==> config.mk <==
export PLATFORM = ihp-sg13g2
export DESIGN_NAME = boton_arbiter
export DESIGN_NICKNAME = d
export VERILOG_FILES = /design/src/rtl/boton_arbiter.sv
export SDC_FILE = /design/constraint.sdc
export NUM_CORES = 1
export LEC_CHECK = 0
export ABC_AREA = 1
export BUFFER_PORTS_ARGS = -buffer_cell sg13g2_buf_4
export CAP_MARGIN = 20
export CORE_UTILIZATION = 35
export CTS_BUF_LIST = sg13g2_buf_8
export CTS_CLUSTER_DIAMETER = 30
export DETAILED_ROUTE_END_ITERATION = 10
export PLACE_DENSITY = 0.49
export SLEW_MARGIN = 30
export SYNTH_ARGS = -nofsm -noshare
export SYNTH_HDL_FRONTEND = slang
export SYNTH_SLANG_ARGS = --single-unit
==> constraint.sdc <==
create_clock -name clk -period 2.2 [get_ports clk]
set_input_delay 0.44 -clock clk [delete_from_list [all_inputs] [get_ports clk]]
set_output_delay 0.44 -clock clk [all_outputs]
set_load 0.05 [all_outputs]
==> src/rtl/boton_arbiter.sv <==
// Classifies debounced button presses as short or long, queues one pending event
// per button and kind, and presents them one at a time with a post-ack lockout.
module boton_arbiter #(
    parameter int N_BTN     = 4,
    parameter int LONG_TIME = 25_000_000,
    parameter int LOCKOUT   = 50_000,
    localparam int ID_W     = (N_BTN > 1) ? $clog2(N_BTN) : 1
) (
    input  logic             clk,
    input  logic             rst,
    input  logic [N_BTN-1:0] btn_in,
    input  logic             evt_ack,
    output logic             evt_valid,
    output logic [ID_W-1:0]  evt_id,
    output logic             evt_long,
    output logic             overrun
);

    localparam int CNT_W = $clog2(LONG_TIME + 1);
    localparam logic [CNT_W-1:0] LONG_MAX = CNT_W'(LONG_TIME);
    localparam logic [CNT_W-1:0] LONG_PRE = CNT_W'(LONG_TIME - 1);
    localparam int LK_W = (LOCKOUT > 1) ? $clog2(LOCKOUT) : 1;
    localparam logic [LK_W-1:0] LOCK_LAST = LK_W'((LOCKOUT > 0) ? LOCKOUT - 1 : 0);

    typedef enum logic [1:0] {IDLE, PRESENT, LOCK} state_t;

    state_t state_reg, state_next;

    logic [CNT_W-1:0] hold_cnt_reg  [N_BTN];
    logic [CNT_W-1:0] hold_cnt_next [N_BTN];
    logic [N_BTN-1:0] pend_long_reg, pend_long_next;
    logic [N_BTN-1:0] pend_short_reg, pend_short_next;
    logic [N_BTN-1:0] new_long, new_short;
    logic [N_BTN-1:0] clr_long, clr_short;
    logic [N_BTN-1:0] drop_long, drop_short;
    logic [LK_W-1:0]  lock_cnt_reg;
    logic [ID_W-1:0]  evt_id_reg;
    logic             evt_long_reg;
    logic             overrun_reg;

    logic             win_found;
    logic [ID_W-1:0]  win_id;
    logic             win_long;
    logic             load;

    genvar gi;
    generate
        for (gi = 0; gi < N_BTN; gi++) begin : g_btn
            // The counter saturates, so the long event can only fire once per press.
            assign new_long[gi]  = btn_in[gi] && (hold_cnt_reg[gi] == LONG_PRE);
            assign new_short[gi] = !btn_in[gi] && (hold_cnt_reg[gi] != '0)
                                   && (hold_cnt_reg[gi] != LONG_MAX);
            assign hold_cnt_next[gi] = !btn_in[gi] ? '0 :
                                       (hold_cnt_reg[gi] == LONG_MAX) ? LONG_MAX :
                                       hold_cnt_reg[gi] + CNT_W'(1);

            // A bit being handed to the FSM this cycle counts as free again.
            assign drop_long[gi]       = new_long[gi] && pend_long_reg[gi] && !clr_long[gi];
            assign drop_short[gi]      = new_short[gi] && pend_short_reg[gi] && !clr_short[gi];
            assign pend_long_next[gi]  = (pend_long_reg[gi] && !clr_long[gi]) || new_long[gi];
            assign pend_short_next[gi] = (pend_short_reg[gi] && !clr_short[gi]) || new_short[gi];
        end
    endgenerate

    // Descending scan so the lowest pending index is the last one written.
    always_comb begin
        win_found = 1'b0;
        win_id    = '0;
        win_long  = 1'b0;
        for (int i = N_BTN - 1; i >= 0; i--) begin
            if (pend_long_reg[i] || pend_short_reg[i]) begin
                win_found = 1'b1;
                win_id    = ID_W'(i);
                win_long  = pend_long_reg[i];
            end
        end
    end

    always_comb begin
        state_next = state_reg;
        load       = 1'b0;
        clr_long   = '0;
        clr_short  = '0;
        case (state_reg)
            IDLE: begin
                if (win_found) begin
                    load       = 1'b1;
                    state_next = PRESENT;
                    if (win_long) begin
                        clr_long[win_id] = 1'b1;
                    end else begin
                        clr_short[win_id] = 1'b1;
                    end
                end
            end
            PRESENT: begin
                if (evt_ack) begin
                    state_next = (LOCKOUT == 0) ? IDLE : LOCK;
                end
            end
            LOCK: begin
                if (lock_cnt_reg == LOCK_LAST) begin
                    state_next = IDLE;
                end
            end
            default: state_next = IDLE;
        endcase
    end

    always_ff @(posedge clk) begin
        if (rst) begin
            state_reg      <= IDLE;
            pend_long_reg  <= '0;
            pend_short_reg <= '0;
            lock_cnt_reg   <= '0;
            evt_id_reg     <= '0;
            evt_long_reg   <= 1'b0;
            overrun_reg    <= 1'b0;
            for (int i = 0; i < N_BTN; i++) begin
                hold_cnt_reg[i] <= '0;
            end
        end else begin
            state_reg      <= state_next;
            pend_long_reg  <= pend_long_next;
            pend_short_reg <= pend_short_next;
            overrun_reg    <= overrun_reg || (|drop_long) || (|drop_short);
            for (int i = 0; i < N_BTN; i++) begin
                hold_cnt_reg[i] <= hold_cnt_next[i];
            end
            if (state_reg == LOCK) begin
                lock_cnt_reg <= lock_cnt_reg + LK_W'(1);
            end else begin
                lock_cnt_reg <= '0;
            end
            if (load) begin
                evt_id_reg   <= win_id;
                evt_long_reg <= win_long;
            end
        end
    end

    assign evt_valid = (state_reg == PRESENT);
    assign evt_id    = evt_id_reg;
    assign evt_long  = evt_long_reg;
    assign overrun   = overrun_reg;

endmodule

==> results of run 1 <==
-- routing by layer --
metal	global-route usage, %	vias up	wire, um
Metal4	0	0	147
Metal1	-	2953	-
Metal5	0	-	0
Metal3	9.24	32	8210
Metal2	11.9	2183	9030
-- synth_stat cells --
cell and number:
nand2b_1 11, or2_1 1, inv_1 131, nor4_1 28
and3_1 1, nand3_1 20, inv_8 1, nor2b_1 19
nor2_2 4, nand2_2 3, inv_2 1, dfrbpq_1 130
nor3_2 15, o21ai_1 13, nand4_1 19, nand3b_1 3
buf_1 8, tiehi 1, xnor2_1 4, nor2_1 164
a21oi_1 17, a22oi_1 2, nand2_1 71, or3_1 2
nor3_1 123, and2_1 2
-- through the flow --
| stage | hold WS (ns) | cells | power [W] | cell area (um2) | setup WS (ns) |
|---|---|---|---|---|---|
| global placement | 0.256 | 942 | 0.00341 | 12900 | 0.265 |
| detailed placement | 0.260 | 942 | 0.00341 | 12900 | 0.201 |
| finish | 0.264 | 995 | 0.00578 | 14100 | 0.238 |
| floorplan | 0.246 | 923 | 0.00336 | 12700 | 0.409 |
| CTS | 0.267 | 993 | 0.00584 | 14100 | 0.171 |
| global route | 0.283 | 995 | 0.00598 | 14100 | 0.00560 |
-- kinds of logic after synthesis --
kind of cell | synth area share [%]
AO/OA/AOI/OAI | 2.50
XOR/XNOR | 0.495
buffers and inverters | 6.79
flip-flops | 54.3
other | 0.0618
AND/OR/NAND/NOR | 35.9
-- final cells by class --
cell class,instances,share of cell area [%]
clock buffers,49,8.20
clock inverters,2,0.0772
inverters,133,5.24
multi-input cells,522,32.5
flip-flops and latches,130,45.2
tie cells,130,6.69
repair buffers,29,2.11
-- worst paths after layout --
path / startpoint / end / slack, ns / cells after the start
max reg2reg: hold_cnt_reg[2][2]$_SDFF_PP0_ / hold_cnt_reg[2][22]$_SDFF_PP0_ / 0.24 / 12
max: hold_cnt_reg[2][2]$_SDFF_PP0_ / hold_cnt_reg[2][22]$_SDFF_PP0_ / 0.24 / 12
min reg2reg: hold_cnt_reg[0][0]$_SDFF_PP0_ / hold_cnt_reg[0][0]$_SDFF_PP0_ / 0.26 / 1
min: hold_cnt_reg[0][0]$_SDFF_PP0_ / hold_cnt_reg[0][0]$_SDFF_PP0_ / 0.26 / 1
-- timing repair --
item | CTS | global route
setup buffers | 0 | 2
resized for setup | 0 | 3
setup endpoints to repair | 0 | 9
-- power groups by stage --
| stage | sequential [W] | clock [W] | combinational (W) |
|---|---|---|---|
| finish | 0.00324 | 0.00239 | 0.000143 |
| global route | 0.00324 | 0.00257 | 0.000165 |
| CTS | 0.00324 | 0.00245 | 0.000144 |
| detailed placement | 0.00327 | 0 | 0.000144 |
| global placement | 0.00327 | 0 | 0.000144 |
| floorplan | 0.00328 | 0 | 0.0000872 |
-- cells in the final DEF, fill, tap and decap left out --
cell type / synthesis / final
and2_1: 2 / 2
or3_1: 2 / 2
dfrbpq_1: 130 / 130
inv_1: 131 / 133
nor2_1: 164 / 162
buf_4: 0 / 12
nand2_1: 71 / 71
inv_8: 1 / 1
buf_1: 8 / 17
nor4_2: 0 / 1
nand3_1: 20 / 20
nand4_1: 19 / 19
o21ai_1: 13 / 13
nor4_1: 28 / 27
nor2b_1: 19 / 19
a21oi_1: 17 / 17
nor3_2: 15 / 15
nor3_1: 123 / 123
nand3b_1: 3 / 3
a22oi_1: 2 / 2
inv_2: 1 / 1
nand2_2: 3 / 3
nor2_2: 4 / 6
tiehi: 1 / 130
or2_1: 1 / 1
xnor2_1: 4 / 4
nand2b_1: 11 / 11
buf_8: 0 / 49
and3_1: 1 / 1
==> metrics.cfg, run 1 <==
[worst_setup_path]
required_ns = 2.38
crit_arrival_ns = 2.14
path_cells = inv_8 -> nor3_2 -> nand4_1 -> nor3_2 -> nand4_1 -> nor3_2 -> nand4_1 -> nor2_2 -> inv_2 -> nor3_2 -> nor2_1 -> nor2_2
crit_family = simple AND/OR/NAND/NOR gates
endpoint_kind = register
cp_slowest_stage_delay_ns = 0.27
critPathLaunchType = register
worst-setup-path-type = reg2reg
cp_max_fo = 5
crit_buf_inv = 2
critPathSlowestCell = nand4_1
cpMostUsedCell = nor3_2

[timing]
max_freq_ghz = 0.510
report.final.slew_viol_count = 0
period_share_pct = 89.2
slew_headroom_pct = 87.9
tns_ns = 0
hold_violations = 0
min_period_ns = 1.96
rsz0062_at_grt = false
worst_slew_pin_slew_ns = 0.302
drv_fanout = 1
setup_viol = 0
worst_clock_skew_ns = 0.00478

[route]
drc = 0
routed_via_density = 5.19
routedWlPerCell_um = 17.5
totalWireLength_um = 17400
ant_nets = 0
vias = 5168
drtPass1Iterations = 4
drtIter0Drc = 182

[yosys]
synth_warnings = 1
yosysSeqAreaShare_pct = 54.3
avgSynthCellArea_um2 = 14.8
synthTopCellsByArea = dfrbpq_1 54%, nor2_1 10%, nor3_1 9.5%
synth_top_area_share_pct = 54.3
synth_area_mm2 = 0.0117
syn_inst = 794
yosysTopAreaCell = dfrbpq_1
synth_cell_types = 26
synth_seq_cells = 130

[outcome]
status = finished, violations left
violations = max-fanout violations

[power]
power.density_mw_per_mm2 = 410
pwr-share-seq_pct = 56.1
vdd_drop_max_v = 0.00511
combPwrFrac_pct = 2.5
p_clk_share_pct = 41.4
netSwitchingPower_w = 0.000879
p_leak_nw = 1240
p_int_w = 0.00490
switching_share_pct = 15.2

[global_routing]
overflow = 0
grt_pass1_wl_um = 29700
grt_max_degree = 17
grt_pass1_vias = 5424
grt_usage_pct = 5.23
antenna_found_initial = 0

[clocking]
clkLatencyLatePin_ns = 0.30
cts_buffer_depth = 3
cts_tree = built
cts_hold_repair.buffers = 0
htreeDepth = 5
cts_buffers = 49
cts.sinks = 130
cts_root_buffer = buf_8
path_clk_slew_ns = 0.02

[layout]
largest_reg_flops = 100
fin_util_pct = 42.6
seq_area_mm2 = 0.00637
area_delta_synth_final_pct = 20.1
final_nets = 1002
fillers = 2078
drive_above_1_share_pct = 8.84
antenna_cells = 0
multi_input_area_mm2 = 0.00458

[run]
cap_violations = 0

[floorplanning]
initial_core_util_pct = 35.5
coreArea_mm2 = 0.0331
rows = 48
die_h_um = 218
tapCellCount = 0
die_w_um = 218
num_io_pins = 12
die_area_mm2 = 0.0476

[min_path]
hp-class = reg2reg

[placed_design]
io_buffers = 11
dp_hpwl_um = 13200
finalWeightedCongestion = 0.437

Note: power is estimated with default switching activity, not from simulation.
==> run 2: changes to the inputs <==
CORE_UTILIZATION = 50   (was 35)
PLACE_DENSITY = 0.66   (was 0.49)
==> run 2 against run 1 <==
Compared with the run above: the run still ends with max-fanout violations unresolved; count of clock-buffer cells in the layout stayed put; critical endpoint unchanged; clock power about the same; worst hold slack improved by 0.0029 ns; global-route usage rose by 1.6 points; die area down 26%; critical path type unchanged; total power fell by 0.17%; final area rose by 0.12%.
==> metrics.cfg, run 2 (synthesis results as in run 1) <==
[min_path]
hp-start = lock_cnt_reg[0]$_SDFF_PP0_
holdPathEnd = lock_cnt_reg[0]$_SDFF_PP0_
hp-class = reg2reg
holdPathStages = 1  ; unchanged

[worst_setup_path]
cp_max_fo = 5  ; unchanged
worst-setup-path-type = reg2reg
r2r_cells = 13  ; +1
r2r-start = hold_cnt_reg[2][2]$_SDFF_PP0_
rrSetupSlack_ns = 0.24  ; about the same
required_ns = 2.38  ; about the same
crit_arrival_ns = 2.14  ; about the same
critPathLaunchType = register
endpoint_kind = register
r2r-end = hold_cnt_reg[2][22]$_SDFF_PP0_

[layout]
final_nets = 1002  ; unchanged
seq_area_mm2 = 0.00637  ; unchanged
fin_cells = 995  ; unchanged
fillers = 1259  ; -39%
drive_above_1_share_pct = 9.25  ; +0.40 points
area_delta_synth_final_pct = 20.3
largest_reg_flops = 100  ; unchanged
antenna_cells = 0  ; unchanged
final_common_cell = nor2_1
multi_input_area_mm2 = 0.00460  ; +0.32%
mostFrequentLayoutCells = 163 x nor2_1, 133 x inv_1, 130 x dfrbpq_1, 130 x tiehi, 122 x nor3_1

[clocking]
cts_buffer_depth = 3  ; unchanged
cts_hold_repair.buffers = 0  ; unchanged
htreeDepth = 5  ; unchanged
cts.sinks = 130  ; unchanged
clkLatencyLatePin_ns = 0.30  ; about the same
cts_root_buffer = buf_8
path_clk_slew_ns = 0.02  ; about the same
cts_buffers = 49  ; unchanged
cts_tree = built

[timing]
report.final.slew_viol_count = 0  ; unchanged
drv_fanout = 1  ; unchanged
min_period_ns = 1.96  ; +0.000110 ns
worst_clock_skew_ns = 0.00584  ; +0.00106 ns
worst_slew_pin_slew_ns = 0.316  ; +0.0135 ns
hold_violations = 0  ; unchanged
setup_viol = 0  ; unchanged
rsz0062_at_grt = false
setup_ws_ns = 0.238  ; -0.000110 ns
period_share_pct = 89.2  ; about the same
slew_headroom_pct = 87.4  ; -0.54 points
tns_ns = 0  ; unchanged
max_freq_ghz = 0.510  ; about the same

[floorplanning]
coreArea_mm2 = 0.0231  ; -30%
tapCellCount = 0  ; unchanged
die_h_um = 188  ; -14%
rows = 40  ; -17%
initial_core_util_pct = 50.8  ; +15 points
die_area_mm2 = 0.0354  ; -26%
num_io_pins = 12  ; unchanged
die_w_um = 188  ; -14%

[power]
pwr-share-seq_pct = 56.2  ; about the same
vdd_drop_max_v = 0.00810  ; +59%
p_leak_nw = 616  ; -50%
power_w = 0.00577  ; -0.17%
p_clk_share_pct = 41.3  ; about the same
switching_share_pct = 15.1  ; -0.13 points
p_int_w = 0.00490  ; about the same
netSwitchingPower_w = 0.000870  ; -1.0%
combPwrFrac_pct = 2.5  ; about the same
power.density_mw_per_mm2 = 409  ; -0.28%

[global_routing]
grt_usage_pct = 6.86  ; +1.6 points
grt_max_degree = 17  ; unchanged
overflow = 0  ; unchanged
antenna_found_initial = 0  ; unchanged
grt_pass1_vias = 5367  ; -1.1%
grt_pass1_wl_um = 29500  ; -0.90%

[route]
routed_via_density = 5.32  ; +2.5%
ant_nets = 0  ; unchanged
vias = 5296  ; +2.5%
wl_metal2_um = 9430  ; +4.3%
drc = 0  ; unchanged
totalWireLength_um = 17300  ; -0.71%
dr_wl_metal3_um = 7580  ; -7.6%
routedWlPerCell_um = 17.4  ; -0.71%
wl_metal4_um = 256  ; +74%
drtPass1Iterations = 4  ; unchanged
drtIter0Drc = 220  ; +21%

[run]
cap_violations = 0  ; unchanged

[placed_design]
finalWeightedCongestion = 0.460  ; +5.1%
pre_cts_ws_ns = 0.203  ; +0.00208 ns
io_buffers = 11  ; unchanged
placed_cells = 941  ; -0.11%
dp_hpwl_um = 13000  ; -1.3%

[outcome]
violations = max-fanout violations
status = finished, violations left

==> run 2: metrics by stage <==
step / instance area, um2 / util (%) / hold WS, ns
floorplan: 12700 / - / 0.246
global placement: 12900 / 55.8 / 0.255
detailed placement: 12900 / 55.8 / 0.262
CTS: 14000 / 60.9 / 0.269
global route: 14100 / 61.1 / 0.281
finish: 14100 / 61.1 / 0.267
==> run 2: layout make-up <==
cell class | instances | share of cell area (%)
tie | 130 | 6.69
clock inverter | 2 | 0.0771
sequential | 130 | 45.1
clock buffer | 49 | 8.19
multi-input combinational | 522 | 32.6
inverter | 133 | 5.23
timing repair buffer | 29 | 2.12
==> run 2: repair_timing <==
action                     4_1_cts  5_1_grt
setup buffers                    0        3
resized for setup                0        6
setup endpoints to repair        0       12
hold endpoints to repair         0        0
==> run 2: power by group through the flow <==
stage	clock network (W)	registers (W)	logic (W)
after floorplan	0	0.00328	0.0000872
after global placement	0	0.00327	0.000139
after detailed placement	0	0.00327	0.000141
after CTS	0.00243	0.00324	0.000142
after global routing	0.00255	0.00324	0.000164
final	0.00238	0.00324	0.000144
==> run 2: worst max-delay path, stage by stage, from the launching register on <==
cell	delay, ns
dfrbpq_1	0.25
inv_8	0.04
nor3_2	0.14
nand4_1	0.24
nor3_2	0.17
nand4_1	0.21
nor3_2	0.19
nand4_1	0.17
buf_4	0.12
nor2_2	0.08
inv_2	0.05
nor3_2	0.08
nor2_1	0.06
nor2_2	0.04
==> run 2: how the worst max path moves through the flow <==
stage | endpoint | start
finish | hold_cnt_reg[2][22]$_SDFF_PP0_ | hold_cnt_reg[2][2]$_SDFF_PP0_
detailed placement | hold_cnt_reg[0][22]$_SDFF_PP0_ | hold_cnt_reg[0][0]$_SDFF_PP0_
floorplan | hold_cnt_reg[2][22]$_SDFF_PP0_ | hold_cnt_reg[2][2]$_SDFF_PP0_
global placement | hold_cnt_reg[0][22]$_SDFF_PP0_ | hold_cnt_reg[0][0]$_SDFF_PP0_
CTS | hold_cnt_reg[2][22]$_SDFF_PP0_ | hold_cnt_reg[2][2]$_SDFF_PP0_
global route | hold_cnt_reg[0][22]$_SDFF_PP0_ | hold_cnt_reg[0][0]$_SDFF_PP0_
==> run 2: routing by layer <==
| metal | GRT usage (%) | vias up | part of all wire, % |
|---|---|---|---|
| Metal1 | - | 2965 | - |
| Metal2 | 17.1 | 2268 | 55 |
| Metal3 | 11.0 | 63 | 44 |
| Metal4 | 0 | 0 | 1.5 |
| Metal5 | 0 | - | 0 |
==> run 3: changes to the inputs <==
RECOVER_POWER = 25   (was default)
==> run 3 against run 2 <==
Compared with the run above: the flow still finishes with violations (max-fanout violations); non-clock buffer count unchanged; setup slack did not move; sequential share of layout area increased by 0.14 points; count of clock-buffer cells in the layout unchanged; fmax is the same; clock power barely moved; combinational power shrank 4%; sequential cell count is the same; routed wire length hardly changed; critical endpoint unchanged; largest power group unchanged.
==> metrics.cfg, run 3 (synthesis results as in run 1) <==
[outcome]
status = finished, violations left
violations = max-fanout violations

[worst_setup_path]
endpoint_kind = register
required_ns = 2.38  ; about the same
cp_max_fo = 5  ; unchanged
crit_arrival_ns = 2.14  ; about the same
r2r-start = hold_cnt_reg[2][2]$_SDFF_PP0_
cp_slowest_stage_delay_ns = 0.25  ; about the same
crit_buf_inv = 3  ; unchanged
worstSetupStartpoint = hold_cnt_reg[2][2]$_SDFF_PP0_
cpMostUsedCell = nor3_2
worst-setup-path-type = reg2reg
critPathSlowestCell = dfrbpq_1
critPathLaunchType = register
crit_family = simple AND/OR/NAND/NOR gates
path_cells = inv_8 -> nor3_2 -> nand4_1 -> nor3_2 -> nand4_1 -> nor3_2 -> nand4_1 -> buf_4 -> nor2_2 -> inv_2 -> nor3_2 -> nor2_1 -> nor2_2

[layout]
mostFrequentLayoutCells = 163 x nor2_1, 133 x inv_1, 130 x dfrbpq_1, 130 x tiehi, 122 x nor3_1
fillers = 1265  ; +0.48%
drive_above_1_share_pct = 8.64  ; -0.60 points
final_common_cell = nor2_1
fin_cells = 995  ; unchanged
largest_reg_flops = 100  ; unchanged
finalInstanceArea_mm2 = 0.0141  ; -0.31%
final_nets = 1002  ; unchanged
antenna_cells = 0  ; unchanged
area_delta_synth_final_pct = 19.9

[min_path]
hp-class = reg2reg
hp-start = lock_cnt_reg[0]$_SDFF_PP0_

[global_routing]
grt_pass1_wl_um = 29500  ; unchanged
grt_max_degree = 17  ; unchanged
grt_pass1_vias = 5367  ; unchanged
overflow = 0  ; unchanged
antenna_found_initial = 0  ; unchanged
grt_usage_pct = 6.86  ; unchanged

[timing]
max_freq_ghz = 0.510  ; unchanged
tns_ns = 0  ; unchanged
hold_violations = 0  ; unchanged
worst_clock_skew_ns = 0.00584  ; unchanged
setup_ws_ns = 0.238  ; unchanged
slew_headroom_pct = 87.4  ; unchanged
setup_viol = 0  ; unchanged
timing.hold.ws_ns = 0.266  ; -0.0000470 ns
worst_slew_pin_slew_ns = 0.316  ; unchanged
min_period_ns = 1.96  ; unchanged
report.final.slew_viol_count = 0  ; unchanged
period_share_pct = 89.2  ; unchanged
drv_fanout = 1  ; unchanged
rsz0062_at_grt = false

[placed_design]
post_dp_cell_area_mm2 = 0.0129  ; unchanged
pre_cts_ws_ns = 0.203  ; unchanged
placed_cells = 941  ; unchanged
finalWeightedCongestion = 0.460  ; unchanged
dp_hpwl_um = 13000  ; unchanged
io_buffers = 11  ; unchanged

[route]
totalWireLength_um = 17300  ; about the same
drtPass1Iterations = 4  ; unchanged
vias = 5301  ; +0.094%
drtIter0Drc = 219  ; -0.45%
ant_nets = 0  ; unchanged
routed_via_density = 5.33  ; about the same
routedWlPerCell_um = 17.3  ; about the same
drc = 0  ; unchanged

[clocking]
htreeDepth = 5  ; unchanged
cts_tree = built
cts_root_buffer = buf_8
cts_buffers = 49  ; unchanged
clkLatencyLatePin_ns = 0.30  ; about the same
cts_buffer_depth = 3  ; unchanged
cts.sinks = 130  ; unchanged
path_clk_slew_ns = 0.02  ; about the same

[floorplanning]
initial_core_util_pct = 50.8  ; unchanged
die_h_um = 188  ; unchanged
coreArea_mm2 = 0.0231  ; unchanged
num_io_pins = 12  ; unchanged
die_area_mm2 = 0.0354  ; unchanged
die_w_um = 188  ; unchanged
tapCellCount = 0  ; unchanged
rows = 40  ; unchanged

[power]
power.density_mw_per_mm2 = 409  ; +0.18%
vdd_drop_max_v = 0.00810  ; unchanged
p_leak_nw = 617  ; +0.14%

[run]
cap_violations = 0  ; unchanged

-- run 3: changes by cell type in the layout (fill, tap and decap cells not counted) --
cell / delta
buf_4: -6
buf_1: +6
-- run 3: worst reg2reg max path: cells and delay by family (launching register included) --
kind / cells / stage delay (ns)
flops: 1 / 0.25
buf+inv: 3 / 0.21
simple gates: 10 / 1.38
-- run 3: cell type report --
type | count | area [um2] | share of cell area [%]
Multi-Input combinational cell | 522 | 4600 | 32.7
Tie cell | 130 | 943 | 6.71
Timing Repair Buffer | 29 | 256 | 1.82
Clock inverter | 2 | 10.9 | 0.0774
Sequential cell | 130 | 6370 | 45.3
Inverter | 133 | 738 | 5.25
Clock buffer | 49 | 1160 | 8.22
-- run 3: what timing repair did --
item                                    in CTS  in global routing
setup buffers                                0                  3
hold buffers                                 0                  0
endpoints found under the setup margin       0                 12
resized for setup                            0                  6
-- run 3: worst paths after layout --
path,to,slack [ns],depth (start not counted)
worst max-delay path,hold_cnt_reg[2][22]$_SDFF_PP0_,0.24,13
worst min-delay path,lock_cnt_reg[0]$_SDFF_PP0_,0.27,1
worst max register to register,hold_cnt_reg[2][22]$_SDFF_PP0_,0.24,13
worst min register to register,lock_cnt_reg[0]$_SDFF_PP0_,0.27,1
-- run 3: through the flow --
stage	utilization [%]	total power [W]
2_1_floorplan	-	0.00336
3_3_place_gp	55.8	0.00341
3_5_place_dp	55.8	0.00341
4_1_cts	60.9	0.00582
5_1_grt	61.0	0.00595
6_report	61.0	0.00576
-- run 3: report_power, final --
group / total [W] / switching (W) / internal [W]
clock network: 0.00238 / 0.000754 / 0.00163
logic: 0.000138 / 0.000105 / 0.0000321
registers: 0.00324 / 0.00000987 / 0.00323
total: 0.00576 / 0.000869 / 0.00489
-- run 3: per-layer routing --
| metal | vias up | global-route usage (%) | routed length (um) |
|---|---|---|---|
| Metal3 | 63 | 11.0 | 7580 |
| Metal2 | 2273 | 17.1 | 9420 |
| Metal5 | - | 0 | 0 |
| Metal4 | 0 | 0 | 256 |
| Metal1 | 2965 | - | - |
